The PDK used here is IHP SG13G2 with a modified .lib file: the timing, capacitance and power values were changed, while the .lef, .gds and wire RC files are unchanged. All results below are for the modified .lib, and differ from what the original PDK gives.

**config.mk**
```make
export PLATFORM = ihp-sg13g2
export DESIGN_NAME = request_unit
export DESIGN_NICKNAME = d
export VERILOG_FILES = /design/src/rtl/cpu_types_pkg.sv /design/src/rtl/link_register.sv /design/src/rtl/request_unit.sv
export SDC_FILE = /design/constraint.sdc
export NUM_CORES = 1
export LEC_CHECK = 0
export ABC_CLOCK_PERIOD_IN_PS = 2500
export BUFFER_PORTS_ARGS = -buffer_cell sg13g2_buf_2
export CORE_MARGIN = 20
export CORE_UTILIZATION = 47
export DETAILED_ROUTE_END_ITERATION = 10
export GPL_TIMING_DRIVEN = 1
export LIB_FILES = /design/modified/sg13g2_stdcell_typ_1p20V_25C.lib
export PLACE_DENSITY = 0.78
export SLEW_MARGIN = 0
export SYNTH_ARGS = -nofsm -noshare
export SYNTH_HDL_FRONTEND = slang
export SYNTH_SLANG_ARGS = --single-unit
```
**constraint.sdc**
```tcl
create_clock -name CLK -period 2.5 [get_ports CLK]
set_clock_uncertainty 0.05 [all_clocks]
set_input_delay 0.5 -clock CLK [delete_from_list [all_inputs] [get_ports CLK]]
set_output_delay 0.5 -clock CLK [all_outputs]
set_load 0.01 [all_outputs]
```
**src/rtl/cpu_types_pkg.sv**
```systemverilog
// Shared CPU types: machine word and the request unit state encoding.
package cpu_types_pkg;

  localparam int unsigned WORD_W = 32;

  typedef logic [WORD_W-1:0] word_t;

  typedef enum logic [1:0] {
    IFETCH  = 2'd0,
    DACCESS = 2'd1,
    HALTED  = 2'd2
  } ru_state_t;

  function automatic logic addr_match(input word_t a, input word_t b);
    return a == b;
  endfunction

endpackage

```
**src/rtl/link_register.sv**
```systemverilog
// LL/SC reservation: one address plus valid bit, cleared by SC, aliasing stores or snoops.
module link_register
  import cpu_types_pkg::*;
(
  input  logic  clk_i,
  input  logic  rst_i,
  input  logic  set_i,
  input  word_t set_addr_i,
  input  logic  clear_i,
  input  logic  snoop_inv_i,
  input  word_t snoop_addr_i,
  output logic  link_valid_o,
  output word_t link_addr_o
);

  logic  valid_q, valid_d;
  word_t addr_q, addr_d;
  logic  snoop_hit;

  assign snoop_hit = snoop_inv_i && addr_match(snoop_addr_i, addr_q);

  always_comb begin
    valid_d = valid_q;
    addr_d  = addr_q;
    if (set_i) begin
      // A new LL takes priority unless the same-cycle snoop targets the new address.
      addr_d  = set_addr_i;
      valid_d = !(snoop_inv_i && addr_match(snoop_addr_i, set_addr_i));
    end else if (clear_i || snoop_hit) begin
      valid_d = 1'b0;
    end
  end

  always_ff @(posedge clk_i or posedge rst_i) begin
    if (rst_i) begin
      valid_q <= 1'b0;
      addr_q  <= '0;
    end else begin
      valid_q <= valid_d;
      addr_q  <= addr_d;
    end
  end

  assign link_valid_o = valid_q;
  assign link_addr_o  = addr_q;

endmodule

```
**src/rtl/request_unit.sv**
```systemverilog
// Fetch/memory sequencer: holds data-cache requests, pulses pc_en, resolves SC, latches halt.
module request_unit
  import cpu_types_pkg::*;
(
  input  logic  CLK,
  input  logic  RST,
  input  logic  dREN,
  input  logic  dWEN,
  input  logic  datomic,
  input  logic  cpu_halt,
  input  word_t dmemaddr_in,
  input  word_t dmemstore_in,
  input  logic  ihit,
  input  logic  dhit,
  input  logic  snoop_inv,
  input  word_t snoop_addr,
  output logic  imemREN,
  output logic  dmemREN,
  output logic  dmemWEN,
  output word_t dmemaddr,
  output word_t dmemstore,
  output logic  pc_en,
  output word_t sc_result,
  output logic  halt
);

  ru_state_t state_q, state_d;
  logic      dren_q, dren_d;
  logic      dwen_q, dwen_d;
  logic      atomic_q, atomic_d;
  word_t     addr_q, addr_d;
  word_t     store_q, store_d;

  logic      sc_ok;
  logic      ll_set;
  logic      link_clear;
  logic      link_valid;
  word_t     link_addr;
  logic      sc_doomed;

  // An SC without a matching reservation completes immediately as a failure.
  assign sc_doomed = dWEN && datomic && !(link_valid && addr_match(link_addr, dmemaddr_in));

  always_comb begin
    state_d    = state_q;
    dren_d     = dren_q;
    dwen_d     = dwen_q;
    atomic_d   = atomic_q;
    addr_d     = addr_q;
    store_d    = store_q;
    imemREN    = 1'b0;
    pc_en      = 1'b0;
    sc_ok      = 1'b0;
    ll_set     = 1'b0;
    link_clear = 1'b0;

    case (state_q)
      IFETCH: begin
        imemREN = 1'b1;
        if (ihit) begin
          if (cpu_halt) begin
            state_d = HALTED;
          end else if (!(dREN || dWEN) || sc_doomed) begin
            pc_en = 1'b1;
          end else begin
            dren_d   = dREN;
            dwen_d   = dWEN;
            atomic_d = datomic;
            addr_d   = dmemaddr_in;
            store_d  = dmemstore_in;
            state_d  = DACCESS;
          end
        end
      end
      DACCESS: begin
        if (dhit) begin
          pc_en      = 1'b1;
          sc_ok      = dwen_q && atomic_q;
          ll_set     = dren_q && atomic_q;
          link_clear = sc_ok || (dwen_q && !atomic_q && addr_match(addr_q, link_addr));
          dren_d     = 1'b0;
          dwen_d     = 1'b0;
          atomic_d   = 1'b0;
          state_d    = IFETCH;
        end
      end
      HALTED: begin
      end
      default: state_d = IFETCH;
    endcase
  end

  always_ff @(posedge CLK or posedge RST) begin
    if (RST) begin
      state_q  <= IFETCH;
      dren_q   <= 1'b0;
      dwen_q   <= 1'b0;
      atomic_q <= 1'b0;
      addr_q   <= '0;
      store_q  <= '0;
    end else begin
      state_q  <= state_d;
      dren_q   <= dren_d;
      dwen_q   <= dwen_d;
      atomic_q <= atomic_d;
      addr_q   <= addr_d;
      store_q  <= store_d;
    end
  end

  link_register u_link (
    .clk_i       (CLK),
    .rst_i       (RST),
    .set_i       (ll_set),
    .set_addr_i  (addr_q),
    .clear_i     (link_clear),
    .snoop_inv_i (snoop_inv),
    .snoop_addr_i(snoop_addr),
    .link_valid_o(link_valid),
    .link_addr_o (link_addr)
  );

  assign dmemREN   = dren_q;
  assign dmemWEN   = dwen_q;
  assign dmemaddr  = addr_q;
  assign dmemstore = store_q;
  assign sc_result = {{(WORD_W-1){1'b0}}, sc_ok};
  assign halt      = (state_q == HALTED);

endmodule
```
**ihp-sg13g2_excerpts/config.mk**
```make
# From ihp-sg13g2/config.mk (excerpt)
# The design's config.mk overrides what is set with ?=.
export DONT_USE_CELLS += \
sg13g2_lgcp_1 \
sg13g2_sighold \
sg13g2_slgcp_1 \
sg13g2_dfrbp_2
export IO_PLACER_V ?= Metal2
export IO_PLACER_H ?= Metal3
export MIN_ROUTING_LAYER    ?= Metal2
export MAX_ROUTING_LAYER    ?= Metal5
```
**ihp-sg13g2_excerpts/tech.lef**
```lef
# From ihp-sg13g2/lef/sg13g2_tech.lef (excerpt)
LAYER Metal2
  TYPE ROUTING ;
  DIRECTION VERTICAL ;
  PITCH 0.48 ;
  WIDTH 0.20 ;
END Metal2
LAYER Metal3
  TYPE ROUTING ;
  DIRECTION HORIZONTAL ;
  PITCH 0.42 ;
  WIDTH 0.20 ;
END Metal3
LAYER Metal4
  TYPE ROUTING ;
  DIRECTION VERTICAL ;
  PITCH 0.48 ;
  WIDTH 0.20 ;
END Metal4
LAYER Metal5
  TYPE ROUTING ;
  DIRECTION HORIZONTAL ;
  PITCH 0.42 ;
  WIDTH 0.20 ;
END Metal5
# From ihp-sg13g2/lef/sg13g2_stdcell.lef (excerpt)
SITE CoreSite
  CLASS CORE ;
  SIZE 0.48 BY 3.78 ;
END CoreSite
```
**ihp-sg13g2_excerpts/setRC.tcl**
```tcl
# From ihp-sg13g2/setRC.tcl (excerpt)
# Resistance in kohm and capacitance in pF, per um of wire. Final timing uses extracted values instead.
set_layer_rc -layer Metal2 -resistance 2.53519E-03 -capacitance 1.69121E-04
set_layer_rc -layer Metal3 -resistance 1.54329E-03 -capacitance 1.82832E-04
set_layer_rc -layer Metal4 -resistance 6.31424E-04 -capacitance 1.66454E-04
set_layer_rc -layer Metal5 -resistance 6.84051E-04 -capacitance 8.57431E-05
set_wire_rc -signal -resistance 2.07259E-03 -capacitance 1.73072E-04
set_wire_rc -clock -resistance 2.48603E-03 -capacitance 1.44812E-04
```
**ihp-sg13g2_excerpts/modified/cells.lib**
```liberty
/* Modified .lib (not the original IHP SG13G2 values) */
/* Excerpt of the modified library that the flow read. Cells: for some kinds of gate, the type with
   the most total area after synthesis (run 1). It also covers part of the worst setup path after
   synthesis (run 1). Some of that path's arcs have their delay table, with only the index points
   near the path's slews and loads. Where several tables fit an arc's edges, the slowest sets its
   delay; tables that set no delay on this path are left out. Further tables are examples, with
   their first few index points only. Everything else is left out. */
/* /design/modified/sg13g2_stdcell_typ_1p20V_25C.lib (modified) */
library (sg13g2_stdcell_typ_1p20V_25C) {
  delay_model : table_lookup;
  capacitive_load_unit (1,pf);
  leakage_power_unit : "1pW";
  time_unit : "1ns";
  voltage_unit : "1V";
  nom_voltage : 1.2;
  power_lut_template (POWER_7x7ds1) {
    variable_1 : input_transition_time;
    variable_2 : total_output_net_capacitance;
  }
  lu_table_template (TIMING_DELAY_7x7ds1) {
    variable_1 : input_net_transition;
    variable_2 : total_output_net_capacitance;
  }
  power_lut_template (passive_POWER_7x1ds1) {
    variable_1 : input_transition_time;
  }
  cell (sg13g2_a21o_1) {
    area : 12.7008;
    cell_leakage_power : 159.879;
    pin (X) {
      direction : "output";
      function : "((A1*A2)+B1)";
      timing () {
        related_pin : "A2";
        timing_sense : positive_unate;
        timing_type : combinational;
        when : "!B1";
        cell_fall (TIMING_DELAY_7x7ds1) {
          index_1 ("0.0186, 0.0966");
          index_2 ("0.001, 0.0234");
          values ( \
            "0.129713, 0.212893", \
            "0.170027, 0.254055" \
          );
        }
      }
    }
    pin (A1) {
      direction : "input";
      capacitance : 0.00228277;
      rise_capacitance : 0.00227638;
      fall_capacitance : 0.00228916;
    }
    pin (A2) {
      direction : "input";
      capacitance : 0.00235817;
      rise_capacitance : 0.00239517;
      fall_capacitance : 0.00232116;
    }
    pin (B1) {
      direction : "input";
      capacitance : 0.00221057;
      rise_capacitance : 0.00226461;
      fall_capacitance : 0.00215654;
    }
  }
  cell (sg13g2_and2_1) {
    area : 9.072;
    cell_leakage_power : 170.636;
    pin (X) {
      direction : "output";
      function : "(A*B)";
    }
    pin (A) {
      direction : "input";
      capacitance : 0.0022883;
      rise_capacitance : 0.00228993;
      fall_capacitance : 0.00228667;
    }
    pin (B) {
      direction : "input";
      capacitance : 0.00228251;
      rise_capacitance : 0.00233055;
      fall_capacitance : 0.00223447;
    }
  }
  cell (sg13g2_and4_1) {
    area : 14.5152;
    pin (X) {
      direction : "output";
      function : "(A*B*C*D)";
      timing () {
        related_pin : "D";
        timing_sense : positive_unate;
        timing_type : combinational;
        cell_rise (TIMING_DELAY_7x7ds1) {
          index_1 ("0.0966, 0.174");
          index_2 ("0.001, 0.0234");
          values ( \
            "0.170971, 0.255865", \
            "0.19191, 0.27787" \
          );
        }
      }
    }
    pin (A) {
      direction : "input";
      capacitance : 0.00213279;
      rise_capacitance : 0.00212076;
      fall_capacitance : 0.00214483;
    }
    pin (B) {
      direction : "input";
      capacitance : 0.00224621;
      rise_capacitance : 0.00227723;
      fall_capacitance : 0.00221518;
    }
    pin (C) {
      direction : "input";
      capacitance : 0.00224207;
      rise_capacitance : 0.00228147;
      fall_capacitance : 0.00220267;
    }
    pin (D) {
      direction : "input";
      capacitance : 0.00224924;
      rise_capacitance : 0.00229713;
      fall_capacitance : 0.00220133;
    }
  }
  cell (sg13g2_buf_1) {
    area : 7.2576;
    cell_leakage_power : 111.42;
    pin (X) {
      direction : "output";
      function : "A";
      timing () {
        related_pin : "A";
        timing_sense : positive_unate;
        timing_type : combinational;
        cell_rise (TIMING_DELAY_7x7ds1) {
          index_1 ("0.0186, 0.0966");
          index_2 ("0.001, 0.0234, 0.039");
          values ( \
            "0.0397607, 0.092252, 0.127113", \
            "0.0663794, 0.119382, 0.1543" \
          );
        }
      }
    }
    pin (A) {
      direction : "input";
      capacitance : 0.00289714;
      rise_capacitance : 0.00293469;
      fall_capacitance : 0.00285958;
    }
  }
  cell (sg13g2_dfrbpq_1) {
    area : 48.9888;
    cell_leakage_power : 684.091;
    pin (Q) {
      direction : "output";
      function : "IQ";
      timing () {
        related_pin : "CLK";
        timing_sense : non_unate;
        timing_type : rising_edge;
        cell_rise (TIMING_DELAY_7x7ds1) {
          index_1 ("0.0186, 0.0966");
          index_2 ("0.001, 0.0234, 0.039");
          values ( \
            "0.167254, 0.237065, 0.283413", \
            "0.207455, 0.277881, 0.324353" \
          );
        }
      }
    }
    pin (CLK) {
      direction : "input";
      capacitance : 0.00246502;
      rise_capacitance : 0.00264272;
      fall_capacitance : 0.00225769;
      internal_power () {
        rise_power (passive_POWER_7x1ds1) {
          index_1 ("0.0186, 0.0966, 0.174");
          values ( \
            "0.0185586, 0.0179096, 0.017954" \
          );
        }
      }
    }
    pin (D) {
      direction : "input";
      capacitance : 0.00126346;
      rise_capacitance : 0.00125448;
      fall_capacitance : 0.00127245;
    }
    pin (RESET_B) {
      direction : "input";
      capacitance : 0.00452713;
      rise_capacitance : 0.00453597;
      fall_capacitance : 0.00451976;
    }
    ff (IQ,IQN) {
      clear : "RESET_B'";
      clocked_on : "CLK";
      next_state : "D";
    }
  }
  cell (sg13g2_inv_1) {
    area : 5.4432;
    cell_leakage_power : 60.4831;
    pin (Y) {
      direction : "output";
      function : "!(A)";
      timing () {
        related_pin : "A";
        timing_sense : negative_unate;
        timing_type : combinational;
        cell_rise (TIMING_DELAY_7x7ds1) {
          index_1 ("0.0186, 0.0966, 0.174");
          index_2 ("0.001, 0.0234, 0.039");
          values ( \
            "0.0217986, 0.0899907, 0.135825", \
            "0.0422234, 0.135022, 0.182683", \
            "0.0524269, 0.170692, 0.223911" \
          );
        }
      }
    }
    pin (A) {
      direction : "input";
      capacitance : 0.00275275;
      rise_capacitance : 0.00280243;
      fall_capacitance : 0.00270308;
    }
  }
  cell (sg13g2_mux2_1) {
    area : 18.144;
    cell_leakage_power : 317.777;
    pin (X) {
      direction : "output";
      function : "(!S*A0)+(S*A1)";
      timing () {
        related_pin : "A0";
        timing_sense : positive_unate;
        timing_type : combinational;
        cell_rise (TIMING_DELAY_7x7ds1) {
          index_1 ("0.0186, 0.0966");
          index_2 ("0.001, 0.0234, 0.039");
          values ( \
            "0.0925374, 0.175255, 0.227248", \
            "0.134134, 0.217242, 0.269348" \
          );
        }
      }
      internal_power () {
        related_pin : "S";
        rise_power (POWER_7x7ds1) {
          index_1 ("0.0186, 0.0966");
          index_2 ("0.001, 0.0234, 0.039");
          values ( \
            "0.0134336, 0.0139969, 0.0140376", \
            "0.0132984, 0.0138332, 0.0139196" \
          );
        }
      }
    }
    pin (A0) {
      direction : "input";
      capacitance : 0.00294738;
      rise_capacitance : 0.00299239;
      fall_capacitance : 0.00290236;
    }
    pin (A1) {
      direction : "input";
      capacitance : 0.00305769;
      rise_capacitance : 0.00310251;
      fall_capacitance : 0.00301286;
    }
    pin (S) {
      direction : "input";
      capacitance : 0.00535333;
      rise_capacitance : 0.00540239;
      fall_capacitance : 0.00530427;
    }
  }
  cell (sg13g2_nand4_1) {
    area : 10.8864;
    cell_leakage_power : 84.2461;
    pin (Y) {
      direction : "output";
      function : "!(A*B*C*D)";
      timing () {
        related_pin : "C";
        timing_sense : negative_unate;
        timing_type : combinational;
        cell_fall (TIMING_DELAY_7x7ds1) {
          index_1 ("0.0186, 0.0966, 0.174");
          index_2 ("0.001, 0.0234");
          values ( \
            "0.0791897, 0.257114", \
            "0.10484, 0.287102", \
            "0.122763, 0.31317" \
          );
        }
      }
    }
    pin (A) {
      direction : "input";
      capacitance : 0.00281361;
      rise_capacitance : 0.00284442;
      fall_capacitance : 0.00278279;
    }
    pin (B) {
      direction : "input";
      capacitance : 0.00295013;
      rise_capacitance : 0.00304484;
      fall_capacitance : 0.00285542;
    }
    pin (C) {
      direction : "input";
      capacitance : 0.00296849;
      rise_capacitance : 0.00307565;
      fall_capacitance : 0.00286133;
    }
    pin (D) {
      direction : "input";
      capacitance : 0.00293935;
      rise_capacitance : 0.00305884;
      fall_capacitance : 0.00281987;
    }
  }
  cell (sg13g2_nor4_1) {
    area : 10.8864;
    cell_leakage_power : 103.752;
    pin (Y) {
      direction : "output";
      function : "!(A+B+C+D)";
    }
    pin (A) {
      direction : "input";
      capacitance : 0.00280754;
      rise_capacitance : 0.00277526;
      fall_capacitance : 0.00283982;
    }
    pin (B) {
      direction : "input";
      capacitance : 0.00282282;
      rise_capacitance : 0.00281424;
      fall_capacitance : 0.00283139;
    }
    pin (C) {
      direction : "input";
      capacitance : 0.00279399;
      rise_capacitance : 0.002807;
      fall_capacitance : 0.00278097;
    }
    pin (D) {
      direction : "input";
      capacitance : 0.00266263;
      rise_capacitance : 0.00274899;
      fall_capacitance : 0.00257629;
    }
  }
  cell (sg13g2_nor4_2) {
    area : 21.7728;
    pin (Y) {
      direction : "output";
      function : "!(A+B+C+D)";
      timing () {
        related_pin : "A";
        timing_sense : negative_unate;
        timing_type : combinational;
        cell_rise (TIMING_DELAY_7x7ds1) {
          index_1 ("0.0966, 0.174");
          index_2 ("0.001, 0.0468");
          values ( \
            "0.162625, 0.490423", \
            "0.182444, 0.513668" \
          );
        }
      }
    }
    pin (A) {
      direction : "input";
      capacitance : 0.00541335;
      rise_capacitance : 0.00535081;
      fall_capacitance : 0.00547588;
    }
    pin (B) {
      direction : "input";
      capacitance : 0.00537413;
      rise_capacitance : 0.00535782;
      fall_capacitance : 0.00539043;
    }
    pin (C) {
      direction : "input";
      capacitance : 0.00533174;
      rise_capacitance : 0.00535814;
      fall_capacitance : 0.00530533;
    }
    pin (D) {
      direction : "input";
      capacitance : 0.00520193;
      rise_capacitance : 0.00537556;
      fall_capacitance : 0.0050283;
    }
  }
  cell (sg13g2_o21ai_1) {
    area : 9.072;
    cell_leakage_power : 140.57;
    pin (Y) {
      direction : "output";
      function : "!((A1+A2)*B1)";
      timing () {
        related_pin : "A2";
        timing_sense : negative_unate;
        timing_type : combinational;
        cell_fall (TIMING_DELAY_7x7ds1) {
          index_1 ("0.0186, 0.0966, 0.174");
          index_2 ("0.001, 0.0234, 0.039");
          values ( \
            "0.0432546, 0.14704, 0.217646", \
            "0.0688222, 0.185615, 0.257133", \
            "0.0827984, 0.217417, 0.292325" \
          );
        }
      }
    }
    pin (A1) {
      direction : "input";
      capacitance : 0.00397843;
      rise_capacitance : 0.00408773;
      fall_capacitance : 0.00386913;
    }
    pin (A2) {
      direction : "input";
      capacitance : 0.00394191;
      rise_capacitance : 0.0041625;
      fall_capacitance : 0.00372132;
    }
    pin (B1) {
      direction : "input";
      capacitance : 0.00378736;
      rise_capacitance : 0.00389355;
      fall_capacitance : 0.00368118;
    }
  }
  cell (sg13g2_or2_1) {
    area : 9.072;
    cell_leakage_power : 109.15;
    pin (X) {
      direction : "output";
      function : "(A+B)";
      timing () {
        related_pin : "A";
        timing_sense : positive_unate;
        timing_type : combinational;
        cell_rise (TIMING_DELAY_7x7ds1) {
          index_1 ("0.0186, 0.0966");
          index_2 ("0.001, 0.0234");
          values ( \
            "0.0732767, 0.159043", \
            "0.12159, 0.208036" \
          );
        }
      }
    }
    pin (A) {
      direction : "input";
      capacitance : 0.002765;
      rise_capacitance : 0.00275442;
      fall_capacitance : 0.00277557;
    }
    pin (B) {
      direction : "input";
      capacitance : 0.00257277;
      rise_capacitance : 0.00263084;
      fall_capacitance : 0.0025147;
    }
  }
  cell (sg13g2_tielo) {
    area : 7.2576;
    cell_leakage_power : 77.5163;
    pin (L_LO) {
      direction : "output";
      function : "0";
    }
  }
  cell (sg13g2_xnor2_1) {
    area : 14.5152;
    cell_leakage_power : 241.511;
    pin (Y) {
      direction : "output";
      function : "!(A^B)";
      timing () {
        related_pin : "A";
        timing_sense : positive_unate;
        timing_type : combinational;
        when : "B";
        cell_rise (TIMING_DELAY_7x7ds1) {
          index_1 ("0.0186, 0.0966");
          index_2 ("0.001, 0.0234");
          values ( \
            "0.0546936, 0.105677", \
            "0.0779325, 0.129655" \
          );
        }
      }
      internal_power () {
        related_pin : "B";
        rise_power (POWER_7x7ds1) {
          index_1 ("0.0186, 0.0966, 0.174");
          index_2 ("0.001, 0.0234");
          values ( \
            "0.00882967, 0.00879298", \
            "0.00845539, 0.00863038", \
            "0.00846159, 0.00864586" \
          );
        }
      }
    }
    pin (A) {
      direction : "input";
      capacitance : 0.00640884;
      rise_capacitance : 0.00644668;
      fall_capacitance : 0.006371;
    }
    pin (B) {
      direction : "input";
      capacitance : 0.00580067;
      rise_capacitance : 0.00582496;
      fall_capacitance : 0.00577639;
    }
  }
}
```
(results with the modified .lib)
After elaboration in Yosys (flattened, before gate mapping)
Cells that the tools add are included.

word-level totals
  flip-flop bits (word level) = 102
  output and inout port bits = 101

cells by class
  eq/ne operators = 11
  muxes and demuxes = 32
  bitwise logic cells = 3
  reduce and logical (&&, ||, !) cells = 23

operator list
  cell                count
  $eq 32x32->1        4
  $mux 1              23
  $logic_and 1x1->1   9
  $mux 2              4
  $ne 2x2->1 const B  4
  $pmux 1 s2          4
  $reduce_and 4->1    2
  $pmux 2 s3          1
  $reduce_and 5->1    1
  $logic_not 1->1     4
  $logic_or 1x1->1    4
  $reduce_bool 2->1   2
  $ne 3x3->1 const B  1
  $not 1->1           3
  $eq 2x1->1 const B  1
  $eq 2x2->1 const B  1
  $logic_not 2->1     1

Logic depth before layout (Yosys ltp)
Gate-level depths: netlist (run 1).

  depth after elaboration = 9
  mapped depth = 9

Cells and area by module
From an unflattened synthesis (run 1), not the netlist that was laid out.

unflattened totals
  cell total of the unflattened synthesis = 483
  area, all modules = 10264.1 um2

by module, submodules not included
  module         times used  cells an instance  area each (um2)  seq. area each (um2)
  request_unit   1           317                6744.1           3380.2
  link_register  1           166                3519.9           1616.6

Worst setup path before layout (run 1)
Ideal clock, no wire load.

  kind = input-to-output
  from = input port dmemaddr_in[27]
  to = output port pc_en
  arrival = 1.370 ns
  required time = 1.950 ns
  slack = 0.580 ns
  stages = 7
  path through = xnor2_1 nand4_1 nor4_2 and4_1 buf_1 o21ai_1 a21o_1

between the ends
  longest elaborated chain between the ends = 9

RTL lines
  item               RTL line             RTL
  start, declared    request_unit.sv:11   input word_t dmemaddr_in,
  $eq 32x32->1       cpu_types_pkg.sv:15  return a == b;
  $logic_and 1x1->1  request_unit.sv:42   assign sc_doomed = dWEN && datomic && !(link_valid && addr_match(link_addr, dmemaddr_in));
  $logic_not 1->1    request_unit.sv:42
  $logic_and 1x1->1  request_unit.sv:42
  $logic_or 1x1->1   request_unit.sv:63   end else if (!(dREN || dWEN) || sc_doomed) begin
  $mux 1             request_unit.sv:63
  $mux 1             request_unit.sv:61   if (cpu_halt) begin
  $mux 1             request_unit.sv:60   if (ihit) begin
  $pmux 1 s2         request_unit.sv:57   case (state_q)
  end, declared      request_unit.sv:22   output logic pc_en,

Every way passes these cells.

Worst setup path after layout (run 1)
  from = input port dmemaddr_in[6]
  to = output port pc_en

The elaborated chain is that of the path after synthesis.

Use of the excerpt's cells after synthesis (run 1)
cells by type
  cell type         count  area (um2)
  dfrbpq_1          102    4996.9
  mux2_1            93     1687.4
  xnor2_1           97     1408.0
  nand4_1           27     293.9
  buf_1             33     239.5
  nor4_1            11     119.8
  and2_1            6      54.4
  a21o_1            4      50.8
  o21ai_1           4      36.3
  nor4_2            1      21.8
  and4_1            1      14.5
  or2_1             1      9.1
  tielo             1      7.3
  inv_1             1      5.4
  other types (15)  75     1059.6
  total             457    10004.6

Cell delays on the worst setup path before layout (run 1)
Ideal clock, no wire load.

start of the path
  kind = input-to-output
  input arrival = 0.5000 ns

arc by arc
  cell type  pins     edges         input slew (ns)  load capacitance (pF)  cell delay (ns)
  xnor2_1    A to Y   rise to rise  0.0000           0.0031                 0.0539
  nand4_1    C to Y   rise to fall  0.0517           0.0055                 0.1260
  nor4_2     A to Y   fall to rise  0.1008           0.0054                 0.1949
  and4_1     D to X   rise to rise  0.1346           0.0029                 0.1886
  buf_1      A to X   rise to rise  0.0420           0.0117                 0.0729
  o21ai_1    A2 to Y  rise to fall  0.0462           0.0023                 0.0587
  a21o_1     A2 to X  fall to fall  0.0411           0.0100                 0.1748

end of the path
  arrival = 1.3698 ns
  required time = 1.9500 ns
  slack = 0.5802 ns

(results with the modified .lib)
==> impl_metrics.toml, run 1 <==
[hold_path]
hp-start = "state_q[0]"
holdPathEnd = "state_q[1]"
hold_depth = 1
hold_path.class = "reg -> reg"

[sta]
drv_slew = 0
fanout_violations = 1
setup_viol = 0
tns_ns = 0
period_minus_slack_ns = 2.210
tightest_slew_ns = 0.2448
period_share = 0.8841
rsz0062_at_grt = "false"
fmax_mhz = 452.4
relSlewSlack = 0.9024
final-hold-violation-count = 0
finalWorstSetupSlack_ns = 0.2897

[placement]
port_buffers = 174
gp_congestion = 0.5841
dp_slack_ns = 0.2788
dp_hpwl_um = 19860

[floorplanning]
die_x_um = 185.9
start_util = 0.4918
dieArea_mm2 = 0.03456
tapCellCount = 0
ios = 206
fp.coreArea_mm2 = 0.02034
die_h_um = 185.9
row_count = 37

[critical_path]
cp-end-kind = "output pin"
rr_worst_depth = 9
worst_path_max_delay_cell = "and4_1"
crit_type = "in -> out"
cp_common_cell = "buf_2"
slowest_delay_ns = 0.27
required_ns = 1.95
r2r_slack_ns = 0.56
timing.rr.start = "u_link.link_addr_o[6]"
start_kind = "input port"
path_buf_inv = 2
r2r_end = "dmemstore[27]"
crit_fanout = 4
cp_top_family = "simple AND/OR/NAND/NOR gates"
path_cells = "buf_2 > xnor2_1 > nand4_1 > nor4_2 > and4_1 > o21ai_1 > a21o_1 > buf_2"
arrival_ns = 1.66

[logic_synthesis]
synthesis.area_mm2 = 0.01000
synth_comb_area_leader = "XOR/XNOR gates"
synth_xor_area_frac = 0.1857
synth_cell_types = 29
synth-compound-area-share = 0.01487
synth_simple_gate_area_share = 0.07109
synth.ff_latch_count = 102
postSynthAreaPerCell_um2 = 21.89
yosysWarningCount = 1
synthCells = 457
yosysSeqAreaShare = 0.4995
synth.area.mux_share = 0.1746

[global_routing]
grt_pass1_vias = 4496
grt_first_pass_wirelength_um = 34210
antenna_found_initial = 0
grtUsagemetal3 = 0.1433
grt_overflow_total = 0
grt_busiest_layer = "Metal2"
grt_util_metal2 = 0.2302
grt_usage = 0.09143
use_metal4 = 0.002095
grt_max_degree = 17

[final_layout]
area_growth_pct = 23.14
n_fill_cell = 1037
drive_gt1_frac = 0.2944
nets = 773
diodes = 0

[routing]
drc = 0
via_per_inst = 5.831
wl_per_cell_um = 34.99
ant_nets = 0
vias = 3942
drt_first_pass_iters = 4
drt_iter0_drc = 193
totalWireLength_um = 23650

[pwr]
p_leak_uw = 0.7553
p_per_area_mw_per_mm2 = 625.7
ir_drop_uv = 6855

[clocking]
cts_tree = "built"
cts_num_sinks = 102
holdBufCountCts = 0
cts_setup_buffers = 0
clockBufferDepth = 2
cts_inserted_buffers = 17
path_clk_slew_ns = 0.02
cts-resized-gates = 0
root_buffer = "buf_8"
htreeDepth = 4
insertion_delay_ns = 0.26

[flow_run]
maxCapViolations = 0

[status]
violations = "max-fanout violations"
outcome = "finished with violations"
==> final cells by class <==
cell class,count,area (um^2),share of cell area
multi-input cells,308,4465,0.3624
tie cells,31,225.0,0.01826
clock inverters,10,54.43,0.004418
flip-flops and latches,102,4997,0.4056
repair buffers,207,1823,0.1480
clock buffers,17,749.3,0.06082
inverters,1,5.443,0.0004418
==> power by group <==
part	total (uW)	internal [uW]	switching (uW)
clock	1620	1110	512
combinational	1160	714	450
sequential	4920	4630	292
==> cells in the final DEF, fill, tap and decap left out <==
cell type,count
a21o_1,4
buf_16,16
dfrbpq_1,102
nand2b_1,5
and3_1,1
and4_1,1
a22oi_1,1
nor2_1,3
nand3_1,4
mux2_1,93
nor4_2,1
buf_2,177
nor2b_1,2
nand2_1,5
o21ai_1,4
tielo,31
buf_1,30
mux2_2,3
inv_1,11
buf_8,1
a21oi_1,4
and2_1,6
xnor2_1,97
nor4_1,11
or2_1,1
nor3_1,3
xor2_1,31
a21oi_2,1
nand4_1,27
==> through the flow <==
stage,std cells,area [um^2],hold slack [ns],utilization,power (uW)
finish,676,12320,0.2630,0.6057,7709
global route,676,12320,0.2804,0.6057,7923
CTS,676,12320,0.2686,0.6057,7749
detailed placement,649,11520,0.2541,0.5661,6120
global placement,649,11520,0.2418,0.5661,6087
floorplan,487,10220,0.2259,-,5524
==> sequential cells by signal (all words and copies together) (netlist names) <==
signal / flops
dmemREN: 1
dmemWEN: 1
u_link.link_addr_o: 32
dmemstore: 32
dmemaddr: 32
atomic_q: 1
u_link.link_valid_o: 1
state_q: 2
==> cells by family after synthesis <==
| group | after synthesis |
|---|---|
| other cells | 1 |
| compound gates | 14 |
| mux | 96 |
| simple gates | 70 |
| xor+xnor | 128 |
| buf+inv | 46 |
| flops | 102 |
==> cell usage after synthesis <==
cell,n,area [um^2]
tielo,1,7.258
nand3_1,4,36.29
and4_1,1,14.52
xnor2_1,97,1408
buf_8,5,117.9
buf_1,33,239.5
dfrbpq_1,102,4997
buf_2,4,36.29
nor2_1,3,21.77
a21oi_1,4,36.29
nor4_2,1,21.77
o21ai_1,4,36.29
mux2_2,3,59.88
or2_1,1,9.072
a21o_1,4,50.80
mux2_1,93,1687
buf_16,3,136.1
xor2_1,31,450.0
nor3_1,3,27.22
inv_1,1,5.443
and3_1,1,12.70
nand2b_1,5,45.36
nor4_1,11,119.8
a22oi_1,1,10.85
nor2b_1,2,18.14
nand2_1,5,36.29
and2_1,6,54.43
a21oi_2,1,14.52
nand4_1,27,293.9
==> worst max path at each step <==
| stage | from | end | slack, ns | depth (start not counted) |
|---|---|---|---|---|
| floorplan | RST | atomic_q | 0.05 | 1 |
| global placement | dmemaddr_in[6] | pc_en | 0.30 | 8 |
| detailed placement | dmemaddr_in[6] | dmemstore[24] | 0.28 | 10 |
| CTS | dmemaddr_in[6] | pc_en | 0.29 | 8 |
| global route | u_link.link_addr_o[10] | pc_en | 0.17 | 7 |
| finish | dmemaddr_in[6] | pc_en | 0.29 | 8 |
==> per-layer routing <==
metal,up-vias,wire (um)
Metal5,-,3
Metal4,2,583
Metal3,61,10570
Metal2,1844,12490
Metal1,2035,-
Power figures use the tool's default switching activity.
==> run 2: changes to the inputs <==
CTS_CLUSTER_SIZE = 8   (was default)
PLACE_DENSITY = 0.79   (was 0.78)
(results with the modified .lib)
==> run 2 against run 1 <==
- the flow still finishes with violations (max-fanout violations)
- cell area is essentially flat
- setup slack worse by 0.027 ns
- first-iteration DRC count is 14% higher
- non-clock buffer count up 1
- clock power about the same
- count of clock-buffer cells in the layout stayed put
- combinational power about the same
- sequential share of layout area about the same
- critical path type unchanged
- highest routed layer is now Metal4
==> impl_metrics.toml, run 2 (synthesis gave the netlist of run 1 again) <==
[final_layout]
design_area_mm2 = 0.01232
area_growth_pct = 23.18
layout_common_cells = "buf_2 (175), dfrbpq_1 (102), xnor2_1 (97), mux2_1 (93), buf_1 (33)"
final_common_cell = "buf_2"
nets = 774
fin_cells = 677
diodes = 0
drive_gt1_frac = 0.2910

[critical_path]
arrival_ns = 1.69
cp_top_family = "simple AND/OR/NAND/NOR gates"
crit_fanout = 4
worst_path_max_delay_cell = "and4_1"
cp_common_cell = "buf_2"
worst-path-stages = 8
slowest_delay_ns = 0.28
r2r_end = "dmemaddr[11]"
required_ns = 1.95
timing.rr.start = "u_link.link_addr_o[15]"
cp-end-kind = "output pin"
rr_worst_depth = 8
r2r_slack_ns = 0.49
path_buf_inv = 2
startpoint = "dmemaddr_in[15]"
path_cells = "buf_2 > xnor2_1 > nand4_1 > nor4_2 > and4_1 > o21ai_1 > a21o_1 > buf_2"
start_kind = "input port"
crit_type = "in -> out"
crit_end = "pc_en"

[sta]
fmax_mhz = 447.1
fanout_violations = 1
drv_slew = 0
tightest_slew_ns = 0.3593
setup_viol = 0
rsz0062_at_grt = "false"
tns_ns = 0
period_share = 0.8947
relSlewSlack = 0.8567
final-hold-violation-count = 0
period_minus_slack_ns = 2.237

[clocking]
htreeDepth = 4
insertion_delay_ns = 0.26
clockBufferDepth = 2
cts_setup_buffers = 0
cts_tree = "built"
cts-resized-gates = 0
cts_inserted_buffers = 17
holdBufCountCts = 0
path_clk_slew_ns = 0.02
root_buffer = "buf_8"
cts_num_sinks = 102

[status]
violations = "max-fanout violations"
outcome = "finished with violations"

[global_routing]
antenna_found_initial = 0
grt_max_degree = 17
grt_first_pass_wirelength_um = 33920
grt_usage = 0.09088
grt_overflow_total = 0
grt_pass1_vias = 4317

[flow_run]
maxCapViolations = 0

[pwr]
p_per_area_mw_per_mm2 = 625.3
ir_drop_uv = 5509
p_leak_uw = 0.7600

[routing]
metal4WireLength_um = 586
via_per_inst = 5.928
wl_per_cell_um = 34.90
vias = 4013
metal2Wirelength_um = 12660
drc = 0
totalWireLength_um = 23630
drt_first_pass_iters = 4
ant_nets = 0
wl_metal3_um = 10380
drt_iter0_drc = 220

[floorplanning]
dieArea_mm2 = 0.03456
row_count = 37
start_util = 0.4918
tapCellCount = 0
die_x_um = 185.9
fp.coreArea_mm2 = 0.02034
ios = 206
die_h_um = 185.9

[hold_path]
hold_depth = 1
hold_path.class = "reg -> reg"

[placement]
placed_area_mm2 = 0.01152
dp.cells = 650
port_buffers = 174
dp_hpwl_um = 20000
gp_congestion = 0.5665
run 2: changes by cell type in the layout (fill, tap and decap cells not counted), sizes merged:
| cell | change |
|---|---|
| buf | +1 |
run 2: how the worst min path moves through the flow:
stage | from | end | slack, ns
after floorplan | state_q[0] | state_q[1] | 0.23
after global placement | state_q[0] | state_q[1] | 0.24
after CTS | state_q[0] | state_q[1] | 0.26
after global routing | state_q[0] | state_q[1] | 0.28
final | state_q[0] | state_q[1] | 0.26
after detailed placement | state_q[0] | state_q[1] | 0.25
run 2: power breakdown:
part	total, uW	internal [uW]	switching, uW
clock	1620	1110	513
sequential	4920	4630	296
combinational	1160	714	442
total	7710	6450	1250
run 2: final cells by class:
class	count	area (um^2)
fill	1020	8018
sequential	102	4997
multi-input combinational	308	4465
timing repair buffer	208	1827
clock buffer	17	749.3
tie	31	225.0
clock inverter	10	54.43
inverter	1	5.443
run 2: metrics by stage:
| stage | total power, uW | hold slack [ns] | util | setup WS, ns |
|---|---|---|---|---|
| 3_5_place_dp | 6111 | 0.2523 | 0.5663 | 0.2158 |
| 5_1_grt | 7910 | 0.2775 | 0.6058 | 0.2149 |
| 3_3_place_gp | 6082 | 0.2428 | 0.5663 | 0.2659 |
| 2_1_floorplan | 5524 | 0.2259 | - | 0.04762 |
| 4_1_cts | 7740 | 0.2618 | 0.6058 | 0.2878 |
| 6_report | 7705 | 0.2638 | 0.6058 | 0.2632 |
run 2: layer usage:
metal   track usage  part of all wire
Metal3       0.1424              0.44
Metal5            0                 0
Metal4    0.0006547             0.025
Metal2       0.2303              0.54
==> run 3: changes to the inputs <==
CORE_UTILIZATION = 32   (was 47)
CTS_BUF_LIST = sg13g2_buf_8   (was default)
PLACE_DENSITY = 0.58   (was 0.79)
(results with the modified .lib)
==> run 3 against run 2 <==
- the flow still finishes with violations (max-fanout violations)
- sequential power is essentially flat
- fmax down 0.23%
- register-to-register slack worse by 0.03 ns
- global-route usage shrank 2.0 points
- hold slack is essentially flat
- setup slack lost 0.0052 ns
- via count fell by 1.9%
- non-clock buffer count decreased by 1
- combinational power is essentially flat
- first-iteration DRC count decreased by 39%
- largest cell class unchanged
- final cell count shrank 0.15%
- wire length increased by 5.5%
==> impl_metrics.toml, run 3 (synthesis gave the netlist of run 1 again) <==
[floorplanning]
dieArea_mm2 = 0.04701
die_h_um = 216.8
ios = 206
tapCellCount = 0
row_count = 46
die_x_um = 216.8
fp.coreArea_mm2 = 0.03071
start_util = 0.3257

[placement]
dp_hpwl_um = 20990
dp.cells = 649
placed_area_mm2 = 0.01152
gp_congestion = 0.5910
port_buffers = 174

[critical_path]
arrival_ns = 1.69
rr_worst_depth = 8
crit_type = "in -> out"
cp-end-kind = "output pin"
start_kind = "input port"
crit_fanout = 4
timing.rr.start = "u_link.link_addr_o[6]"
r2r_end = "dmemstore[5]"
r2r_slack_ns = 0.46
required_ns = 1.95

[clocking]
htreeDepth = 4
holdBufCountCts = 0
insertion_delay_ns = 0.20
cts_setup_buffers = 0
cts_inserted_buffers = 17
cts_num_sinks = 102
cts_tree = "built"
cts-resized-gates = 0
path_clk_slew_ns = 0.03
clockBufferDepth = 2
root_buffer = "buf_8"

[final_layout]
drive_gt1_frac = 0.2988
nets = 773
design_area_mm2 = 0.01198
fin_cells = 676
diodes = 0
layout_common_cells = "buf_2 (180), dfrbpq_1 (102), xnor2_1 (97), mux2_1 (93)"
area_growth_pct = 19.71
final_common_cell = "buf_2"

[hold_path]
hold_path.class = "reg -> reg"
hp-start = "state_q[0]"
holdPathEnd = "state_q[1]"
hold_depth = 1

[pwr]
p_per_area_mw_per_mm2 = 591.8
p_leak_uw = 1.630
ir_drop_uv = 4195

[routing]
totalWireLength_um = 24940
drt_iter0_drc = 135
via_per_inst = 5.825
wl_per_cell_um = 36.89
drt_first_pass_iters = 4
drc = 0
ant_nets = 0
vias = 3938

[sta]
fmax_mhz = 446.0
rsz0062_at_grt = "false"
relSlewSlack = 0.8644
tns_ns = 0
fanout_violations = 1
tightest_slew_ns = 0.3399
whs_ns = 0.2639
period_minus_slack_ns = 2.242
final-hold-violation-count = 0
period_share = 0.8968
drv_slew = 0
setup_viol = 0

[flow_run]
maxCapViolations = 0

[global_routing]
grt_usage = 0.07083
grt_max_degree = 17
grt_pass1_vias = 4376
antenna_found_initial = 0
grt_first_pass_wirelength_um = 35840
grt_overflow_total = 0

[status]
violations = "max-fanout violations"
outcome = "finished with violations"
[run 3: cell count changes in the layout (fill, tap and decap cells not counted), sizes merged]
cell,change
buf,-1
[run 3: worst max-delay path, stage by stage]
cell     delay [ns]
buf_2          0.05
xnor2_1        0.07
nand4_1        0.22
nor4_2         0.23
and4_1         0.29
o21ai_1        0.09
a21o_1         0.16
buf_2          0.08
[run 3: per-stage QoR]
| stage | total power [uW] | utilization | setup slack (ns) |
|---|---|---|---|
| CTS | 7137 | 0.3899 | 0.2400 |
| detailed placement | 6126 | 0.3751 | 0.1542 |
| finish | 7087 | 0.3899 | 0.2580 |
| floorplan | 5524 | - | 0.04762 |
| global placement | 6110 | 0.3751 | 0.1896 |
| global route | 7312 | 0.3899 | 0.1288 |
[run 3: power by group]
group	internal, uW	switching (uW)
clock	582	425
combinational	714	444
sequential	4630	295
total	5920	1160
[run 3: worst max path at each step]
stage / startpoint / to / cells past startpoint
6_report: dmemaddr_in[6] / pc_en / 8
5_1_grt: dmemaddr_in[6] / pc_en / 8
4_1_cts: dmemaddr_in[6] / pc_en / 8
3_5_place_dp: dmemaddr_in[6] / dmemstore[5] / 9
3_3_place_gp: dmemaddr_in[6] / dmemstore[7] / 9
2_1_floorplan: RST / atomic_q / 1
[run 3: layout make-up]
class,count,area (um^2)
Tie cell,31,225.0
Clock buffer,17,401.0
Sequential cell,102,4997
Inverter,1,5.443
Clock inverter,10,54.43
Fill cell,1931,18740
Timing Repair Buffer,207,1829
Multi-Input combinational cell,308,4465
[run 3: per-layer routing]
| layer | GRT usage | part of all wire | wire (um) | vias to the layer above |
|---|---|---|---|---|
| Metal5 | 0 | 0.00028 | 7 | - |
| Metal4 | 0.001682 | 0.019 | 475 | 2 |
| Metal3 | 0.1176 | 0.47 | 11630 | 55 |
| Metal2 | 0.1695 | 0.51 | 12830 | 1846 |
| Metal1 | - | - | - | 2035 |
